The PDK used here is IHP SG13G2 with a modified .lib file: the timing, capacitance and power values were changed, while the .lef, .gds and wire RC files are unchanged. All results below are for the modified .lib, and differ from what the original PDK gives.

<file path="src/rtl/uart_tx_arbiter.sv">
// rtl/uart_tx_arbiter.sv - round-robin arbiter sharing the BufferedUart transmit write port
module uart_tx_arbiter #(
  parameter int NUM_REQ    = 4,
  parameter int DATA_WIDTH = 11,
  parameter int ID_W       = $clog2(NUM_REQ)
) (
  input  logic                          clk,
  input  logic                          rst,
  input  logic [NUM_REQ-1:0]            req,
  input  logic [NUM_REQ-1:0]            lock,
  input  logic [NUM_REQ*DATA_WIDTH-1:0] data,
  output logic [NUM_REQ-1:0]            ack,
  output logic                          busy,
  output logic [ID_W-1:0]               grantId,
  input  logic                          uartFull,
  output logic                          uartWriteReq,
  input  logic                          uartWriteAck,
  output logic [DATA_WIDTH-1:0]         uartDataIn
);

  typedef enum logic {IDLE, SEND} state_t;

  state_t                 state, stateNext;
  logic                   lockHeld, lockNext;
  logic [NUM_REQ-1:0]     ackNext;
  logic [ID_W-1:0]        grantNext;
  logic                   writeReqNext;
  logic [DATA_WIDTH-1:0]  dataNext;
  logic [ID_W-1:0]        winner;
  logic                   lockValid;
  logic                   found;

  // A held lock wins outright; otherwise search starts just past the last grant.
  always_comb begin
    lockValid = lockHeld && req[grantId];
    winner    = grantId;
    found     = 1'b0;
    if (!lockValid) begin
      for (int k = 1; k <= NUM_REQ; k++) begin
        if (!found && req[ID_W'((int'(grantId) + k) % NUM_REQ)]) begin
          winner = ID_W'((int'(grantId) + k) % NUM_REQ);
          found  = 1'b1;
        end
      end
    end
  end

  always_comb begin
    stateNext    = state;
    lockNext     = lockHeld;
    ackNext      = '0;
    grantNext    = grantId;
    writeReqNext = uartWriteReq;
    dataNext     = uartDataIn;
    case (state)
      IDLE: begin
        if (lockHeld && !req[grantId]) lockNext = 1'b0;
        if (!uartFull && (|req)) begin
          dataNext        = data[int'(winner)*DATA_WIDTH +: DATA_WIDTH];
          grantNext       = winner;
          lockNext        = lock[winner];
          ackNext[winner] = 1'b1;
          writeReqNext    = 1'b1;
          stateNext       = SEND;
        end
      end
      SEND: begin
        if (uartWriteAck) begin
          writeReqNext = 1'b0;
          stateNext    = IDLE;
        end
      end
    endcase
  end

  always_ff @(posedge clk) begin
    if (rst) begin
      state        <= IDLE;
      lockHeld     <= 1'b0;
      ack          <= '0;
      grantId      <= ID_W'(NUM_REQ - 1);
      uartWriteReq <= 1'b0;
      uartDataIn   <= '0;
    end else begin
      state        <= stateNext;
      lockHeld     <= lockNext;
      ack          <= ackNext;
      grantId      <= grantNext;
      uartWriteReq <= writeReqNext;
      uartDataIn   <= dataNext;
    end
  end

  assign busy = (state != IDLE);

endmodule

</file>
<file path="config.mk">
export PLATFORM = ihp-sg13g2
export DESIGN_NAME = uart_tx_arbiter
export DESIGN_NICKNAME = d
export VERILOG_FILES = /design/src/rtl/uart_tx_arbiter.sv
export SDC_FILE = /design/constraint.sdc
export NUM_CORES = 1
export LEC_CHECK = 0
export ABC_AREA = 1
export BUFFER_PORTS_ARGS = -buffer_cell sg13g2_buf_2
export CAP_MARGIN = 5
export CORE_MARGIN = 18
export CORE_UTILIZATION = 46
export CTS_CLUSTER_DIAMETER = 150
export DETAILED_ROUTE_END_ITERATION = 6
export GPL_TIMING_DRIVEN = 0
export LIB_FILES = /design/modified/sg13g2_stdcell_typ_1p20V_25C.lib
export PLACE_DENSITY_LB_ADDON = 0.2
export SKIP_LAST_GASP = 1
export SLEW_MARGIN = 20
export SYNTH_ARGS = -nofsm -noshare
export SYNTH_HDL_FRONTEND = slang
export SYNTH_SLANG_ARGS = --single-unit
</file>
<file path="constraint.sdc">
create_clock -name clk -period 0.8 [get_ports clk]
set_input_delay 0.08 -clock clk [delete_from_list [all_inputs] [get_ports clk]]
set_output_delay 0.08 -clock clk [all_outputs]
set_load 0.005 [all_outputs]
</file>
<file path="ihp-sg13g2_excerpts/config.mk">
# From ihp-sg13g2/config.mk (excerpt)
# A value set with ?= is a default, which the design's own settings replace.
export DONT_USE_CELLS += \
sg13g2_lgcp_1 \
sg13g2_sighold \
sg13g2_slgcp_1 \
sg13g2_dfrbp_2
export IO_PLACER_V ?= Metal2
export IO_PLACER_H ?= Metal3
export MIN_ROUTING_LAYER    ?= Metal2
export MAX_ROUTING_LAYER    ?= Metal5
</file>
<file path="ihp-sg13g2_excerpts/tech.lef">
# From ihp-sg13g2/lef/sg13g2_tech.lef (excerpt)
LAYER Metal1
  TYPE ROUTING ;
  DIRECTION HORIZONTAL ;
  PITCH 0.42 ;
  WIDTH 0.16 ;
END Metal1
LAYER Metal2
  TYPE ROUTING ;
  DIRECTION VERTICAL ;
  PITCH 0.48 ;
  WIDTH 0.20 ;
END Metal2
LAYER Metal3
  TYPE ROUTING ;
  DIRECTION HORIZONTAL ;
  PITCH 0.42 ;
  WIDTH 0.20 ;
END Metal3
LAYER Metal4
  TYPE ROUTING ;
  DIRECTION VERTICAL ;
  PITCH 0.48 ;
  WIDTH 0.20 ;
END Metal4
LAYER Metal5
  TYPE ROUTING ;
  DIRECTION HORIZONTAL ;
  PITCH 0.42 ;
  WIDTH 0.20 ;
END Metal5
# From ihp-sg13g2/lef/sg13g2_stdcell.lef (excerpt)
SITE CoreSite
  CLASS CORE ;
  SIZE 0.48 BY 3.78 ;
END CoreSite
</file>
<file path="ihp-sg13g2_excerpts/setRC.tcl">
# From ihp-sg13g2/setRC.tcl (excerpt)
# kohm/um and pF/um, for estimates until the routed wires are extracted.
set_layer_rc -layer Metal2 -resistance 2.53519E-03 -capacitance 1.69121E-04
set_layer_rc -layer Metal3 -resistance 1.54329E-03 -capacitance 1.82832E-04
set_layer_rc -layer Metal4 -resistance 6.31424E-04 -capacitance 1.66454E-04
set_layer_rc -layer Metal5 -resistance 6.84051E-04 -capacitance 8.57431E-05
set_wire_rc -signal -resistance 2.07259E-03 -capacitance 1.73072E-04
set_wire_rc -clock -resistance 2.48603E-03 -capacitance 1.44812E-04
</file>
<file path="ihp-sg13g2_excerpts/modified/cells.lib">
/* modified .lib (not the original values) */
/* Excerpt of the modified library that the flow read. It holds, for a selection of cell families,
   the type with the most total area after synthesis of the first run. Some cells of the worst setup
   path after synthesis of the first run are included. Some of that path's arcs have their delay
   table, with only the index points near the path's slews and loads. Further tables are examples,
   with their first few index points only. Everything else is left out. */
/* /design/modified/sg13g2_stdcell_typ_1p20V_25C.lib (modified) */
library (sg13g2_stdcell_typ_1p20V_25C) {
  delay_model : table_lookup;
  capacitive_load_unit (1,pf);
  leakage_power_unit : "1pW";
  time_unit : "1ns";
  voltage_unit : "1V";
  input_threshold_pct_fall : 50;
  input_threshold_pct_rise : 50;
  nom_voltage : 1.2;
  output_threshold_pct_fall : 50;
  output_threshold_pct_rise : 50;
  slew_lower_threshold_pct_fall : 20;
  slew_lower_threshold_pct_rise : 20;
  slew_upper_threshold_pct_fall : 80;
  slew_upper_threshold_pct_rise : 80;
  power_lut_template (POWER_7x7ds1) {
    variable_1 : input_transition_time;
    variable_2 : total_output_net_capacitance;
  }
  lu_table_template (TIMING_DELAY_7x7ds1) {
    variable_1 : input_net_transition;
    variable_2 : total_output_net_capacitance;
  }
  power_lut_template (passive_POWER_7x1ds1) {
    variable_1 : input_transition_time;
  }
  cell (sg13g2_a21o_1) {
    area : 12.7008;
    cell_leakage_power : 96.5606;
    pin (X) {
      direction : "output";
      function : "((A1*A2)+B1)";
      max_capacitance : 0.3;
      timing () {
        related_pin : "A1";
        timing_sense : positive_unate;
        timing_type : combinational;
        cell_rise (TIMING_DELAY_7x7ds1) {
          index_1 ("0.0186, 0.0966");
          index_2 ("0.001, 0.0234, 0.039");
          values ( \
            "0.0718841, 0.134799, 0.173971", \
            "0.103812, 0.166839, 0.205991" \
          );
        }
      }
    }
    pin (A1) {
      direction : "input";
      capacitance : 0.002473;
    }
    pin (A2) {
      direction : "input";
      capacitance : 0.00255468;
    }
    pin (B1) {
      direction : "input";
      capacitance : 0.00239478;
    }
  }
  cell (sg13g2_buf_8) {
    area : 23.5872;
    cell_leakage_power : 450.249;
    pin (X) {
      direction : "output";
      function : "A";
      max_capacitance : 2.4;
      timing () {
        related_pin : "A";
        timing_sense : positive_unate;
        timing_type : combinational;
        cell_fall (TIMING_DELAY_7x7ds1) {
          index_1 ("0.0186, 0.0966, 0.174");
          index_2 ("0.001, 0.1872, 0.312");
          values ( \
            "0.0466502, 0.0951522, 0.121583", \
            "0.0741465, 0.123544, 0.150019", \
            "0.0924534, 0.143452, 0.169939" \
          );
        }
      }
    }
    pin (A) {
      direction : "input";
      capacitance : 0.00753789;
    }
  }
  cell (sg13g2_dfrbpq_1) {
    area : 48.9888;
    cell_leakage_power : 382.887;
    pin (Q) {
      direction : "output";
      function : "IQ";
      max_capacitance : 0.3;
      timing () {
        related_pin : "CLK";
        timing_sense : non_unate;
        timing_type : rising_edge;
        cell_fall (TIMING_DELAY_7x7ds1) {
          index_1 ("0.0186, 0.0966");
          index_2 ("0.001, 0.0234");
          values ( \
            "0.101828, 0.138018", \
            "0.12665, 0.162923" \
          );
        }
      }
    }
    pin (CLK) {
      direction : "input";
      capacitance : 0.00271429;
      internal_power () {
        rise_power (passive_POWER_7x1ds1) {
          index_1 ("0.0186, 0.0966, 0.174");
          values ( \
            "0.0124829, 0.0120464, 0.0120762" \
          );
        }
      }
    }
    pin (D) {
      direction : "input";
      capacitance : 0.00139123;
    }
    pin (RESET_B) {
      direction : "input";
      capacitance : 0.00498493;
    }
    ff (IQ,IQN) {
      clear : "RESET_B'";
      clocked_on : "CLK";
      next_state : "D";
    }
  }
  cell (sg13g2_inv_1) {
    area : 5.4432;
    cell_leakage_power : 54.1828;
    pin (Y) {
      direction : "output";
      function : "!(A)";
      max_capacitance : 0.3;
    }
    pin (A) {
      direction : "input";
      capacitance : 0.00206456;
    }
  }
  cell (sg13g2_inv_4) {
    area : 10.8864;
    pin (Y) {
      direction : "output";
      function : "!(A)";
      max_capacitance : 1.2;
      timing () {
        related_pin : "A";
        timing_sense : negative_unate;
        timing_type : combinational;
        cell_fall (TIMING_DELAY_7x7ds1) {
          index_1 ("0.0186, 0.0966");
          index_2 ("0.001, 0.0936");
          values ( \
            "0.0138249, 0.0612972", \
            "0.0271833, 0.100025" \
          );
        }
      }
    }
    pin (A) {
      direction : "input";
      capacitance : 0.00807919;
    }
  }
  cell (sg13g2_nand2_1) {
    area : 7.2576;
    cell_leakage_power : 51.9972;
    pin (Y) {
      direction : "output";
      function : "!(A*B)";
      max_capacitance : 0.3;
      internal_power () {
        related_pin : "B";
        rise_power (POWER_7x7ds1) {
          index_1 ("0.0186, 0.0966, 0.174");
          index_2 ("0.001, 0.0234, 0.039");
          values ( \
            "0.00113171, 0.00121731, 0.00120299", \
            "0.0010432, 0.00113833, 0.00114134", \
            "0.0011107, 0.00110255, 0.00112408" \
          );
        }
      }
    }
    pin (A) {
      direction : "input";
      capacitance : 0.00225103;
    }
    pin (B) {
      direction : "input";
      capacitance : 0.00232293;
    }
  }
  cell (sg13g2_nand2_2) {
    area : 10.8864;
    pin (Y) {
      direction : "output";
      function : "!(A*B)";
      max_capacitance : 0.6;
      timing () {
        related_pin : "A";
        timing_sense : negative_unate;
        timing_type : combinational;
        cell_rise (TIMING_DELAY_7x7ds1) {
          index_1 ("0.0186, 0.0966, 0.174");
          index_2 ("0.001, 0.0468");
          values ( \
            "0.0122669, 0.0520159", \
            "0.0233831, 0.0776112", \
            "0.0287543, 0.0977778" \
          );
        }
      }
    }
    pin (A) {
      direction : "input";
      capacitance : 0.00436146;
    }
    pin (B) {
      direction : "input";
      capacitance : 0.00445624;
    }
  }
  cell (sg13g2_nor2_2) {
    area : 10.8864;
    pin (Y) {
      direction : "output";
      function : "!(A+B)";
      max_capacitance : 0.3;
      timing () {
        related_pin : "B";
        timing_sense : negative_unate;
        timing_type : combinational;
        cell_rise (TIMING_DELAY_7x7ds1) {
          index_1 ("0.0186, 0.0966");
          index_2 ("0.001, 0.0234");
          values ( \
            "0.0267124, 0.0854128", \
            "0.044363, 0.114588" \
          );
        }
      }
    }
    pin (A) {
      direction : "input";
      capacitance : 0.00429446;
    }
    pin (B) {
      direction : "input";
      capacitance : 0.0041472;
    }
  }
  cell (sg13g2_nor2b_2) {
    area : 12.7008;
    cell_leakage_power : 188.367;
    pin (Y) {
      direction : "output";
      function : "!(A+!B_N)";
      max_capacitance : 0.6;
      internal_power () {
        related_pin : "B_N";
        rise_power (POWER_7x7ds1) {
          index_1 ("0.0186, 0.0966, 0.174");
          index_2 ("0.001, 0.0468");
          values ( \
            "0.0055597, 0.00587611", \
            "0.00546897, 0.00577383", \
            "0.00542968, 0.00574008" \
          );
        }
      }
    }
    pin (A) {
      direction : "input";
      capacitance : 0.00419702;
    }
    pin (B_N) {
      direction : "input";
      capacitance : 0.00198355;
    }
  }
  cell (sg13g2_o21ai_1) {
    area : 9.072;
    cell_leakage_power : 110.177;
    pin (Y) {
      direction : "output";
      function : "!((A1+A2)*B1)";
      max_capacitance : 0.3;
      timing () {
        related_pin : "A1";
        timing_sense : negative_unate;
        timing_type : combinational;
        cell_rise (TIMING_DELAY_7x7ds1) {
          index_1 ("0.0186, 0.0966");
          index_2 ("0.001, 0.0234, 0.039");
          values ( \
            "0.0594889, 0.199028, 0.294576", \
            "0.08486, 0.227868, 0.323668" \
          );
        }
      }
    }
    pin (A1) {
      direction : "input";
      capacitance : 0.00252866;
    }
    pin (A2) {
      direction : "input";
      capacitance : 0.00250545;
    }
    pin (B1) {
      direction : "input";
      capacitance : 0.00240722;
    }
  }
  cell (sg13g2_or2_1) {
    area : 9.072;
    cell_leakage_power : 79.2775;
    pin (X) {
      direction : "output";
      function : "(A+B)";
      max_capacitance : 0.3;
      timing () {
        related_pin : "A";
        timing_sense : positive_unate;
        timing_type : combinational;
        cell_rise (TIMING_DELAY_7x7ds1) {
          index_1 ("0.0186, 0.0966");
          index_2 ("0.001, 0.0234, 0.039");
          values ( \
            "0.043966, 0.095426, 0.129304", \
            "0.0729537, 0.124822, 0.158741" \
          );
        }
      }
    }
    pin (A) {
      direction : "input";
      capacitance : 0.00244406;
    }
    pin (B) {
      direction : "input";
      capacitance : 0.00227415;
    }
  }
  cell (sg13g2_tiehi) {
    area : 7.2576;
    cell_leakage_power : 72.002;
    pin (L_HI) {
      direction : "output";
      function : "1";
    }
  }
}
</file>
Results with the modified .lib:
# After elaboration in Yosys (flattened, before gate mapping)

Index checks and enable logic that the tools add are counted.

Register bits after elaboration: 20
Bits of input ports: 56
Output and inout bits: 19
Word-level logic and storage cells: 78

Add/subtract/negate cells: 4
Multipliers: 1
$lt $le $gt $ge: 7
Eq/ne operators: 2
Shift-type cells: 1
Mux-type cells: 37
Bitwise operators: 2
Reductions and logical operators: 18

Operator list:

| kind                                                                   | count |
|---|---|
| 44-bit by 7-bit variable part select with 11-bit output                | 1 |
| 1-bit 2-to-1 mux                                                       | 23 |
| 2-bit by 4-bit < comparator with 1-bit output (second input constant)  | 4 |
| 1-bit binary-select mux with 2-bit select                              | 6 |
| 2-bit 2-to-1 mux                                                       | 5 |
| 1-bit logical AND                                                      | 7 |
| 2-bit by 3-bit < comparator with 1-bit output (second input constant)  | 2 |
| 2-bit by 4-bit multiplier with 6-bit output (second input constant)    | 1 |
| 2-bit AND reduction                                                    | 3 |
| 1-bit zero test                                                        | 5 |
| 2-bit by 1-bit adder with 2-bit output (second input constant)         | 2 |
| 2-bit adder (second input constant)                                    | 2 |
| 2-bit != test (second input constant)                                  | 2 |
| 1-bit case mux with 2 select lines                                     | 2 |
| 4-bit OR reduction                                                     | 1 |
| 3-bit OR reduction                                                     | 1 |
| 1-bit demux with 2-bit select                                          | 1 |
| 2-bit by 1-bit >= comparator with 1-bit output (second input constant) | 1 |
| 1-bit inverter                                                         | 2 |
| 2-bit nonzero test                                                     | 1 |

# Depth between registers and ports, before layout

Gate-level depths: netlist of the first run.

Depth in word-level cells: 22
Gate-level depth with buffers: 19

# Least setup slack after synthesis of the first run

No wires, ideal clock.

Kind: register to register
From: register grantId[0]
To: register uartDataIn[0]
Setup time: 0.077 ns
Arrival time: 0.684 ns
Data required time: 0.723 ns
Path slack: 0.039 ns
Stages on the path, launching flop included: 17
Buffers on the path: 4
Path through: dfrbpq_1 buf_8 inv_8 nand2_2 nand2_1 nand3_1 buf_8 nand2_2 inv_4 nand3_1 buf_8 nand2_2 buf_8 nand3_1 nand3_1 nor2_2 nor2b_2

Cells in the longest elaborated chain, start to end: 20
Elaborated cells on any way between the ends: 38

Ends and longest elaborated chain:

| element                                                   | line   | text |
|---|---|---|
| start, declared                                           | 14     | `output logic [ID_W-1:0] grantId,` |
| start signal, assigned                                    | 81     | `grantId <= ID_W'(NUM_REQ - 1);` |
| start signal, assigned                                    | 88     | `grantId <= grantNext;` |
| 2-bit by 1-bit adder with 2-bit output                    | 40, 41 |  |
| 1-bit binary-select mux with 2-bit select                 | 40     | `if (!found && req[ID_W'((int'(grantId) + k) % NUM_REQ)]) begin` |
| 1-bit 2-to-1 mux (not written as such) (2 in series)      | 40     |  |
| 1-bit 2-to-1 mux                                          | 40     |  |
| 1-bit 2-to-1 mux                                          | 38     | `if (!lockValid) begin` |
| 1-bit zero test                                           | 40     |  |
| 1-bit logical AND                                         | 40     |  |
| 1-bit 2-to-1 mux                                          | 40     |  |
| [3 not listed]                                            | --     |  |
| 1-bit 2-to-1 mux                                          | 40     |  |
| 1-bit 2-to-1 mux                                          | 38     |  |
| 1-bit zero test                                           | 40     |  |
| 1-bit logical AND                                         | 40     |  |
| 2-bit 2-to-1 mux                                          | 40     |  |
| 2-bit 2-to-1 mux *                                        | 38     |  |
| 2-bit by 4-bit multiplier with 6-bit output *             | 59     | `dataNext = data[int'(winner)*DATA_WIDTH +: DATA_WIDTH];` |
| 44-bit by 7-bit variable part select with 11-bit output * | 59     |  |
| end signal, assigned                                      | 90     | `uartDataIn <= dataNext;` |
| end, declared                                             | 18     | `output logic [DATA_WIDTH-1:0] uartDataIn` |

Every way passes the cells marked *; elsewhere a longest branch is shown, timed or not. The select of a mux whose other input is x is not followed.
A chain may end at the register's enable or synchronous reset.

# Worst setup path in the final report of the first run

From: register grantId[0]
To: register uartDataIn[1]

The elaborated chain is that of the path after synthesis.

# Cells and area after synthesis of the first run, for the excerpt's cell types

Cells by type:

| cell                          | count | area (sq um) |
|---|---|---|
| dfrbpq_1                      | 20    | 979.8 |
| nand2_1                       | 66    | 479.0 |
| nor2b_2                       | 12    | 152.4 |
| inv_1                         | 27    | 147.0 |
| nor2_2                        | 10    | 108.9 |
| o21ai_1                       | 12    | 108.9 |
| buf_8                         | 4     | 94.3 |
| nand2_2                       | 5     | 54.4 |
| a21o_1                        | 1     | 12.7 |
| inv_4                         | 1     | 10.9 |
| or2_1                         | 1     | 9.1 |
| tiehi                         | 1     | 7.3 |
| types not in the excerpt (12) | 84    | 803.8 |
| all cells                     | 244   | 2,968.4 |

# Worst setup path after synthesis of the first run, arc by arc

No wires, ideal clock.

Kind: register to register
Launch clock arrival: 0.0000 ns

Arcs:

| cell     | timing arc | edges        | slew at the input (ns) | fanout | output load (pF) | cell delay (ns) |
|---|---|---|---|---|---|---|
| dfrbpq_1 | CLK to Q   | rise to fall | 0.0000                 | 2      | 0.0124           | 0.1143 |
| buf_8    | A to X     | fall to fall | 0.0312                 | 9      | 0.0337           | 0.0596 |
| inv_8    | A to Y     | fall to rise | 0.0211                 | 7      | 0.0184           | 0.0198 |
| nand2_2  | A to Y     | rise to fall | 0.0150                 | 1      | 0.0022           | 0.0177 |
| nand2_1  | A to Y     | fall to rise | 0.0115                 | 2      | 0.0046           | 0.0184 |
| nand3_1  | A to Y     | rise to fall | 0.0187                 | 1      | 0.0074           | 0.0498 |
| buf_8    | A to X     | fall to fall | 0.0515                 | 8      | 0.0215           | 0.0636 |
| nand2_2  | A to Y     | fall to rise | 0.0183                 | 2      | 0.0107           | 0.0206 |
| inv_4    | A to Y     | rise to fall | 0.0229                 | 4      | 0.0089           | 0.0188 |
| nand3_1  | C to Y     | fall to rise | 0.0119                 | 1      | 0.0077           | 0.0286 |
| buf_8    | A to X     | rise to rise | 0.0297                 | 7      | 0.0182           | 0.0503 |
| nand2_2  | A to Y     | rise to fall | 0.0171                 | 8      | 0.0229           | 0.0453 |
| buf_8    | A to X     | fall to fall | 0.0468                 | 10     | 0.0222           | 0.0622 |
| nand3_1  | A to Y     | fall to rise | 0.0184                 | 1      | 0.0023           | 0.0175 |
| nand3_1  | A to Y     | rise to fall | 0.0194                 | 1      | 0.0040           | 0.0376 |
| nor2_2   | B to Y     | fall to rise | 0.0351                 | 1      | 0.0043           | 0.0395 |
| nor2b_2  | A to Y     | rise to fall | 0.0335                 | 1      | 0.0014           | 0.0209 |

Arrival time: 0.6844 ns
Data required time: 0.7229 ns
Path slack: 0.0385 ns

Results with the modified .lib:
==> impl_metrics.tcl, run 1 <==
set metrics [dict create \
    grt_pass1_vias 1949 \
    hold_path_class "in -> reg" \
    hold_violations 0 \
    cp_slowest_stage_delay_ns 0.13 \
    num_rows 21 \
    portBuffers 74 \
    wirelength_mm 8.50 \
    root_buffer "buf_4" \
    min_from "uartWriteAck" \
    placed_cells 350 \
    routabilityCongestion 0.560 \
    cp_cell_sequence "buf_16, inv_8, nand2_1, nand2_2, nand2b_2, nand3_1, nand2_1, nand2_1, nand3_1, buf_8, nand2_2, buf_2, nand2_1, inv_2, nand2_1, nand2_1, nor2_2, nor2b_2" \
    power.total_mw 3.92 \
    first_pass_iters 4 \
    synth_commonest_cells "66 x nand2_1, 41 x nand3_1, 27 x inv_1" \
    first_iter_violations 193 \
    arrival_ns 0.93 \
    r2r_slack_ns -0.07 \
    wl_per_cell_um 22.9 \
    grt_max_degree 9 \
    yosysMostFrequentCell "nand2_1" \
    worstSkewPairLatency_ns 0.13 \
    taps 0 \
    io_pins 75 \
    finalCritPeriodShare 1.09 \
    ctsHoldBuffers 0 \
    cts_buffer_depth 2 \
    synth-simple-area-share 0.493 \
    synth-seq-cells 20 \
    syn2layout_area_growth_pct 46.2 \
    skew_ns 0.00454 \
    synthMuxAreaShare 0 \
    fillers 334 \
    crit_path_max_fanout 8 \
    maxSlewHeadroom 0.950 \
    cts_sinks 20 \
    worst_setup_path_start_kind "flip-flop" \
    synth-compound-area-share 0.0440 \
    synth_area_um2 2970 \
    fin_cells 371 \
    drcViolationCount 0 \
    drv_fanout 0 \
    via_count 2021 \
    cp_top_family "simple AND/OR/NAND/NOR gates" \
    seqCellArea_um2 983 \
    syn_inst 244 \
    multi_input_area_um2 1650 \
    grt_pass1_wl_mm 12.9 \
    worstSetupStartpoint "grantId[0]" \
    layout.nets 429 \
    synth.top_cell.area_share 0.330 \
    yosysSeqAreaShare 0.330 \
    antenna_found_initial 0 \
    numCtsBuffers 5 \
    endpoint_kind "flip-flop" \
    status "finished, violations left" \
    synth_xor_area_frac 0 \
    total_leakage_power_nw 157 \
    core_um2 6330 \
    setup_slack_ns -0.0728 \
    cp_num_buf_inv 5 \
    dieArea_um2 13500 \
    worstSetupPathType "reg -> reg" \
    setup_viol_count_final 15 \
    finalCriticalPeriod_ns 0.873 \
    yosysTopAreaCell "dfrbpq_1" \
    initial_core_util 0.469 \
    p_per_area_nw_per_um2 904 \
    via_per_inst 5.45 \
    cap_violations 0 \
    grt_use_total 0.0862 \
    drive_above_1_share 0.426 \
    timing.final.max_slew_violations 0 \
    crit_slowest_cell "dfrbpq_2" \
    overflow 0 \
    path_common_cell "nand2_1" \
    fp.dieH_um 116 \
    rsz0062_at_grt "yes" \
    worst_slew_pin_slew_ns 0.125 \
    ir_worst_vdd_uv 12100 \
    postSynthAreaPerCell_um2 12.2 \
    antenna_left 0 \
    violations "setup timing" \
    die_x_um 116 \
    cp.required_ns 0.85 \
    synth_comb_area_leader "simple AND/OR/NAND/NOR gates" \
    fmax_mhz 1150 \
    ys_top_cells_by_area "dfrbpq_1 33%, nand2_1 16%, nand3_1 13%" \
    ys.flop_type "dfrbpq_1" \
    num_antenna_cells 0 \
    cts_tree "done" \
    r2r_start "grantId[0]" \
    htreeDepth 2 \
    yosys.cell_types.count 24 \
    yosysWarnings 1 \
    clk_pin_slew_ns 0.03 \
    dp_hpwl_mm 6.51 \
]
-- layer usage --
metal	track usage	up-vias	routed length [um]
Metal1	-	1047	-
Metal2	0.231	856	4290
Metal3	0.124	118	3500
Metal4	0.00489	0	711
Metal5	0	-	0
-- where the power goes --
group | switching [mW] | internal, mW
clock network | 0.235 | 0.189
logic | 0.922 | 0.839
registers | 0.0392 | 1.70
total | 1.20 | 2.73
-- registers in the layout, summed over array words and instances (netlist names) --
| name | flops |
|---|---|
| ack | 4 |
| busy | 1 |
| grantId | 2 |
| lockHeld | 1 |
| uartDataIn | 11 |
| uartWriteReq | 1 |
-- placed cells by master (no fill, tap or decap), types with 6 or more instances in the layout --
cell type,n
buf_4,6
buf_1,19
nor2b_2,12
nand3_1,41
nand4_1,21
buf_2,84
nand2_1,53
inv_2,6
inv_1,23
nand2_2,18
dfrbpq_1,18
o21ai_1,12
nor2_2,12
buf_8,11
tiehi,20
-- logic make-up (layout without fill, tap and decap cells) --
family / after synthesis / after routing
other: 1 / 20
flip-flops: 20 / 20
buffers and inverters: 47 / 155
AO/OA/AOI/OAI: 14 / 14
AND/OR/NAND/NOR: 162 / 162
-- tightest hold or removal path: stages --
cell and delay, ns:
buf_2 0.04, nand2_1 0.03, nand3_1 0.02, inv_1 0.02
-- per-stage QoR --
stage               instance area, um^2  hold WS (ns)  setup slack (ns)   util  setup TNS (ns)
detailed placement                 3870         0.209            -0.392  0.612           -4.86
finish                             4340        0.0790           -0.0728  0.686          -0.837
CTS                                4300        0.0751           -0.0693  0.680          -0.653
global placement                   3780         0.204           -0.0549  0.597          -0.552
floorplan                          3110         0.167            0.0385      -               0
global route                       4340        0.0733            -0.142  0.686           -1.89
-- path summary, 6_finish.rpt --
check | end | cells after the start
hold reg to reg | uartWriteReq | 3
hold / removal | busy | 4
setup reg to reg | uartDataIn[1] | 18
setup / recovery | uartDataIn[1] | 18
-- repair_timing --
action	4_1_cts	5_1_grt
setup endpoints to repair	18	17
setup buffers	16	2
gates resized for setup	48	12
pin swaps	8	6
-- layout make-up --
| class | instances | share of cell area |
|---|---|---|
| multi-input cells | 176 | 0.380 |
| repair buffers | 105 | 0.257 |
| flip-flops and latches | 20 | 0.227 |
| inverters | 33 | 0.0523 |
| plain buffers | 12 | 0.0347 |
| tie cells | 20 | 0.0334 |
| clock buffers | 5 | 0.0167 |
Note: power is estimated with default switching activity, not from simulation.
==> run 2: changes to the inputs <==
CELL_PAD_IN_SITES_DETAIL_PLACEMENT = 0   (was not set)
CELL_PAD_IN_SITES_GLOBAL_PLACEMENT = 2   (was not set)
CORE_UTILIZATION = 26   (was 46)
Results with the modified .lib:
==> run 2 against run 1 <==
Against the previous run:
- the flow still finishes with violations (setup timing)
- via count is 4.7% lower
- sequential power hardly changed
- routed wire length is 8.9% higher
- critical path depth is 2 lower
- global-route usage fell by 2.4 points
- critical path type unchanged
- highest routed layer unchanged
==> impl_metrics.tcl, run 2 (synthesized netlist as in run 1, its figures left out) <==
set metrics [dict create \
    crit_path_max_fanout 8 \
    final_util 0.394 \
    grt_pass1_wl_mm 13.6 \
    initial_core_util 0.263 \
    power.total_mw 4.05 \
    clk_pin_slew_ns 0.03 \
    antenna_found_initial 0 \
    cap_violations 0 \
    highest_layer "Metal4" \
    cp_num_buf_inv 4 \
    worstSetupStartpoint "grantId[0]" \
    cp_cell_sequence "inv_8, nand2_2, nand2_2, nand2b_2, nand2b_1, nand2_2, nand2_2, nand3_1, buf_8, nand2_2, buf_8, buf_16, nand3_1, nand3_1, nor2_2, nor2b_2" \
    worstSetupPathType "reg -> reg" \
    pre_cts_ws_ns -0.405 \
    fmax_mhz 1170 \
    timing.final.max_slew_violations 0 \
    drive_above_1_share 0.435 \
    crit_slowest_cell "dfrbpq_2" \
    skew_ns 0.00417 \
    grt_pass1_vias 2034 \
    cp.required_ns 0.86 \
    io_pins 75 \
    maxSlewHeadroom 0.942 \
    worstSkewPairLatency_ns 0.14 \
    hold_violations 0 \
    via_count 1927 \
    setup_slack_ns -0.0573 \
    cp_top_family "simple AND/OR/NAND/NOR gates" \
    p_per_area_nw_per_um2 911 \
    setup_viol_count_final 14 \
    first_pass_iters 4 \
    syn2layout_area_growth_pct 49.7 \
    min_from "uartWriteAck" \
    r2r_slack_ns -0.06 \
    wirelength_mm 9.26 \
    drcViolationCount 0 \
    worst_slew_pin_slew_ns 0.144 \
    root_buffer "buf_4" \
    numCtsBuffers 5 \
    timing.hold.ws_ns 0.0822 \
    antenna_left 0 \
    cts_tree "done" \
    htreeDepth 2 \
    die_x_um 143 \
    rr_worst_depth 16 \
    registers.top_by_ff_count "uartDataIn" \
    wl_per_cell_um 24.6 \
    grt_use_total 0.0620 \
    routabilityCongestion 0.529 \
    metal3_length_mm 3.73 \
    endpoint_kind "flip-flop" \
    num_antenna_cells 0 \
    min_path_cells 4 \
    r2r_end "uartDataIn[6]" \
    rsz0062_at_grt "yes" \
    dp_hpwl_mm 7.30 \
    layout_commonest_cell "buf_2" \
    finalCriticalPeriod_ns 0.857 \
    seqCellArea_um2 983 \
    ir_worst_vdd_uv 10300 \
    dieArea_um2 20400 \
    drv_fanout 0 \
    fillers 796 \
    ctsHoldBuffers 0 \
    status "finished, violations left" \
    cp_slowest_stage_delay_ns 0.16 \
    violations "setup timing" \
    arrival_ns 0.92 \
    top_regs "uartDataIn: 11 flops, ack: 4 flops, grantId: 2 flops" \
    metal2Wirelength_mm 5.29 \
    finalCritPeriodShare 1.07 \
    critical_path_depth 16 \
    cts_buffer_depth 2 \
    worst_setup_path_start_kind "flip-flop" \
    multi_input_area_um2 1680 \
    route.metal4.wl_um 229 \
    hold_path_class "in -> reg" \
    final_cell_mix "82 x buf_2, 45 x nand2_1, 41 x nand3_1" \
    overflow 0 \
    taps 0 \
    path_common_cell "nand2_2" \
    largest_reg_flops 11 \
    grt_max_degree 9 \
    first_iter_violations 88 \
    fp.dieH_um 143 \
    total_leakage_power_nw 513 \
    portBuffers 74 \
    r2r_start "grantId[0]" \
    cts_sinks 20 \
    core_um2 11300 \
    via_per_inst 5.11 \
    min_to "uartWriteReq" \
    num_rows 28 \
    layout.nets 435 \
]
[run 2: through the flow]
step	instance area, um^2	setup TNS, ns	std cells
floorplan	3110	0	263
global placement	3780	-0.902	337
detailed placement	3870	-5.25	350
CTS	4370	-0.765	374
global route	4440	-1.58	377
finish	4440	-0.556	377
[run 2: how the worst max path moves through the flow]
stage,endpoint
floorplan,uartDataIn[0]
global placement,uartDataIn[2]
detailed placement,uartDataIn[7]
CTS,uartDataIn[8]
global route,uartDataIn[2]
finish,uartDataIn[6]
[run 2: where the power goes]
part           switching, mW  internal [mW]
Sequential            0.0422           1.70
Clock                  0.232          0.189
Combinational          0.959          0.930
[run 2: layer usage]
metal   up-vias  global-route usage
Metal5        -                   0
Metal4        0                   0
Metal3       41              0.0948
Metal2      828               0.161
Metal1     1058                   -
[run 2: final cells by class]
cell class | count | area share
Tie cell | 20 | 0.0327
Clock buffer | 5 | 0.0163
Buffer | 12 | 0.0425
Inverter | 33 | 0.0531
Timing Repair Buffer | 111 | 0.257
Sequential cell | 20 | 0.221
Multi-Input combinational cell | 176 | 0.377
[run 2: worst reg2reg max path, delay by kind of cell, from the launching register on]
kind / cells / stage delay, ns
flip-flops: 1 / 0.16
buffers and inverters: 4 / 0.21
AND/OR/NAND/NOR: 12 / 0.41
[run 2: repair_timing]
item                                    CTS  global route
gates resized for setup                  51            22
pin swaps                                10            15
setup buffers                            23             7
endpoints found under the setup margin   18            17
endpoints found under the hold margin     0             0
==> run 3: changes to the inputs <==
BUFFER_PORTS_ARGS = not set   (was -buffer_cell sg13g2_buf_2)
CORE_UTILIZATION = 32   (was 26)
DONT_BUFFER_PORTS = 1   (was not set)
Results with the modified .lib:
==> run 3 against run 2 <==
Against the previous run:
- global-route usage rose by 0.56 points
- core utilization rose by 3.6 points
- final area fell by 12%
- critical endpoint is now lockHeld
- setup slack got worse by 0.067 ns
- via count fell by 13%
- critical path depth rose by 3
- critical path type unchanged
- sequential power barely moved
- first-iteration DRC count fell by 8.0%
- die area fell by 14%
- the run still ends with setup timing unresolved
- register-to-register slack got worse by 0.07 ns
==> impl_metrics.tcl, run 3 (synthesized netlist as in run 1, its figures left out) <==
set metrics [dict create \
    grt_max_degree 9 \
    grt_pass1_wl_mm 12.6 \
    total_leakage_power_nw 389 \
    first_iter_violations 81 \
    drv_fanout 0 \
    clk_pin_slew_ns 0.03 \
    rsz0062_at_grt "yes" \
    placed_cells 276 \
    cap_violations 0 \
    io_pins 75 \
    core_um2 9070 \
    antenna_left 0 \
    fillers 614 \
    arrival_ns 0.98 \
    status "finished, violations left" \
    hold_violations 0 \
    hold_path_class "in -> reg" \
    wirelength_mm 8.49 \
    numCtsBuffers 5 \
    overflow 0 \
    cts_tree "done" \
    cts_buffer_depth 2 \
    r2r_start "grantId[0]" \
    fmax_mhz 1080 \
    wl_per_cell_um 28.1 \
    r2r_slack_ns -0.12 \
    grt_use_total 0.0676 \
    routabilityCongestion 0.534 \
    r2r_end "lockHeld" \
    drive_above_1_share 0.325 \
    via_count 1679 \
    setup_viol_count_final 17 \
    first_pass_iters 4 \
    timing.final.max_slew_violations 0 \
    layout_commonest_cell "nand2_1" \
    layout.nets 360 \
    via_per_inst 5.56 \
    seqCellArea_um2 983 \
    worstSetupPathType "reg -> reg" \
    endpoint_kind "flip-flop" \
    final_util 0.430 \
    antenna_found_initial 0 \
    top_regs "uartDataIn: 11 flops, ack: 4 flops, grantId: 2 flops" \
    htreeDepth 2 \
    worst_slew_pin_slew_ns 0.136 \
    finalCriticalPeriod_ns 0.924 \
    worst_setup_path_start_kind "flip-flop" \
    grt_pass1_vias 1813 \
    min_path_cells 3 \
    crit_path_max_fanout 7 \
    skew_ns 0.00353 \
    drcViolationCount 0 \
    die_x_um 132 \
    cts_sinks 20 \
    maxSlewHeadroom 0.946 \
    dp_hpwl_mm 6.64 \
    worstSkewPairLatency_ns 0.13 \
    fin_cells 302 \
    num_rows 25 \
    fin_tns_setup_ns -1.54 \
    num_antenna_cells 0 \
    initial_core_util 0.327 \
    ir_worst_vdd_uv 5330 \
    rr_worst_depth 19 \
    portBuffers 0 \
    setup_slack_ns -0.124 \
    multi_input_area_um2 1680 \
    syn2layout_area_growth_pct 31.5 \
    finalCritPeriodShare 1.16 \
    dieArea_um2 17500 \
    final_cell_mix "43 x nand2_1, 41 x nand3_1, 28 x nand2_2" \
    fp.dieH_um 132 \
    taps 0 \
    violations "setup timing" \
    root_buffer "buf_4" \
    largest_reg_flops 11 \
    registers.top_by_ff_count "uartDataIn" \
    min_from "uartWriteAck" \
    p_per_area_nw_per_um2 1040 \
    cp.required_ns 0.86 \
    timing.hold.ws_ns 0.0424 \
    pre_cts_ws_ns -0.445 \
    min_to "busy" \
]
-- run 3: cell types whose count changed in the layout (fill, tap and decap cells not counted), sizes merged --
cell and change:
buf -75
-- run 3: timing repair --
| action | 4_1_cts | 5_1_grt |
|---|---|---|
| cloned | 0 | 0 |
| hold buffers | 0 | 0 |
| setup buffers | 21 | 3 |
| pin swaps | 10 | 18 |
| setup endpoints to repair | 18 | 18 |
| gates resized for setup | 46 | 30 |
| hold endpoints to repair | 0 | 0 |
-- run 3: worst max path at each step --
stage / from / end / cells after the start
floorplan: grantId[0] / uartDataIn[0] / 16
global placement: grantId[0] / uartDataIn[2] / 19
detailed placement: grantId[0] / uartDataIn[8] / 18
CTS: grantId[0] / uartDataIn[6] / 18
global route: grantId[0] / uartDataIn[6] / 17
finish: grantId[0] / lockHeld / 19
-- run 3: final cells by class --
class                      instances  share of cell area
buffer                            13              0.0581
inverter                          33              0.0599
sequential                        20               0.252
timing repair buffer              35               0.143
tie                               20              0.0372
multi-input combinational        176               0.431
clock buffer                       5              0.0186
-- run 3: critical path: stages (launching register included) --
cell	delay, ns
dfrbpq_2	0.13
buf_8	0.05
buf_16	0.05
inv_8	0.02
nand2_2	0.02
nand2_2	0.02
nand3_1	0.05
nand2_1	0.03
inv_2	0.03
nand2_2	0.02
nand2_2	0.02
nand3_1	0.03
buf_8	0.06
nand2_2	0.05
buf_8	0.06
buf_8	0.05
nand3_1	0.02
nand3_1	0.06
nor2_2	0.06
nor2b_2	0.02
-- run 3: metrics by stage --
| step | area (um^2) | total power, mW |
|---|---|---|
| floorplan | 3110 | 2.50 |
| finish | 3900 | 4.07 |
| CTS | 3730 | 3.85 |
| detailed placement | 3200 | 2.88 |
| global route | 3900 | 4.34 |
| global placement | 3110 | 2.81 |
-- run 3: power breakdown --
part	internal, mW	switching, mW
combinational	0.963	0.933
sequential	1.70	0.0532
clock	0.189	0.232
total	2.85	1.22
-- run 3: layer usage --
layer | track usage | up-vias | wire [um]
Metal2 | 0.159 | 719 | 4250
Metal4 | 0.00840 | 4 | 345
Metal5 | 0 | - | 37
Metal3 | 0.110 | 46 | 3850
Metal1 | - | 910 | -
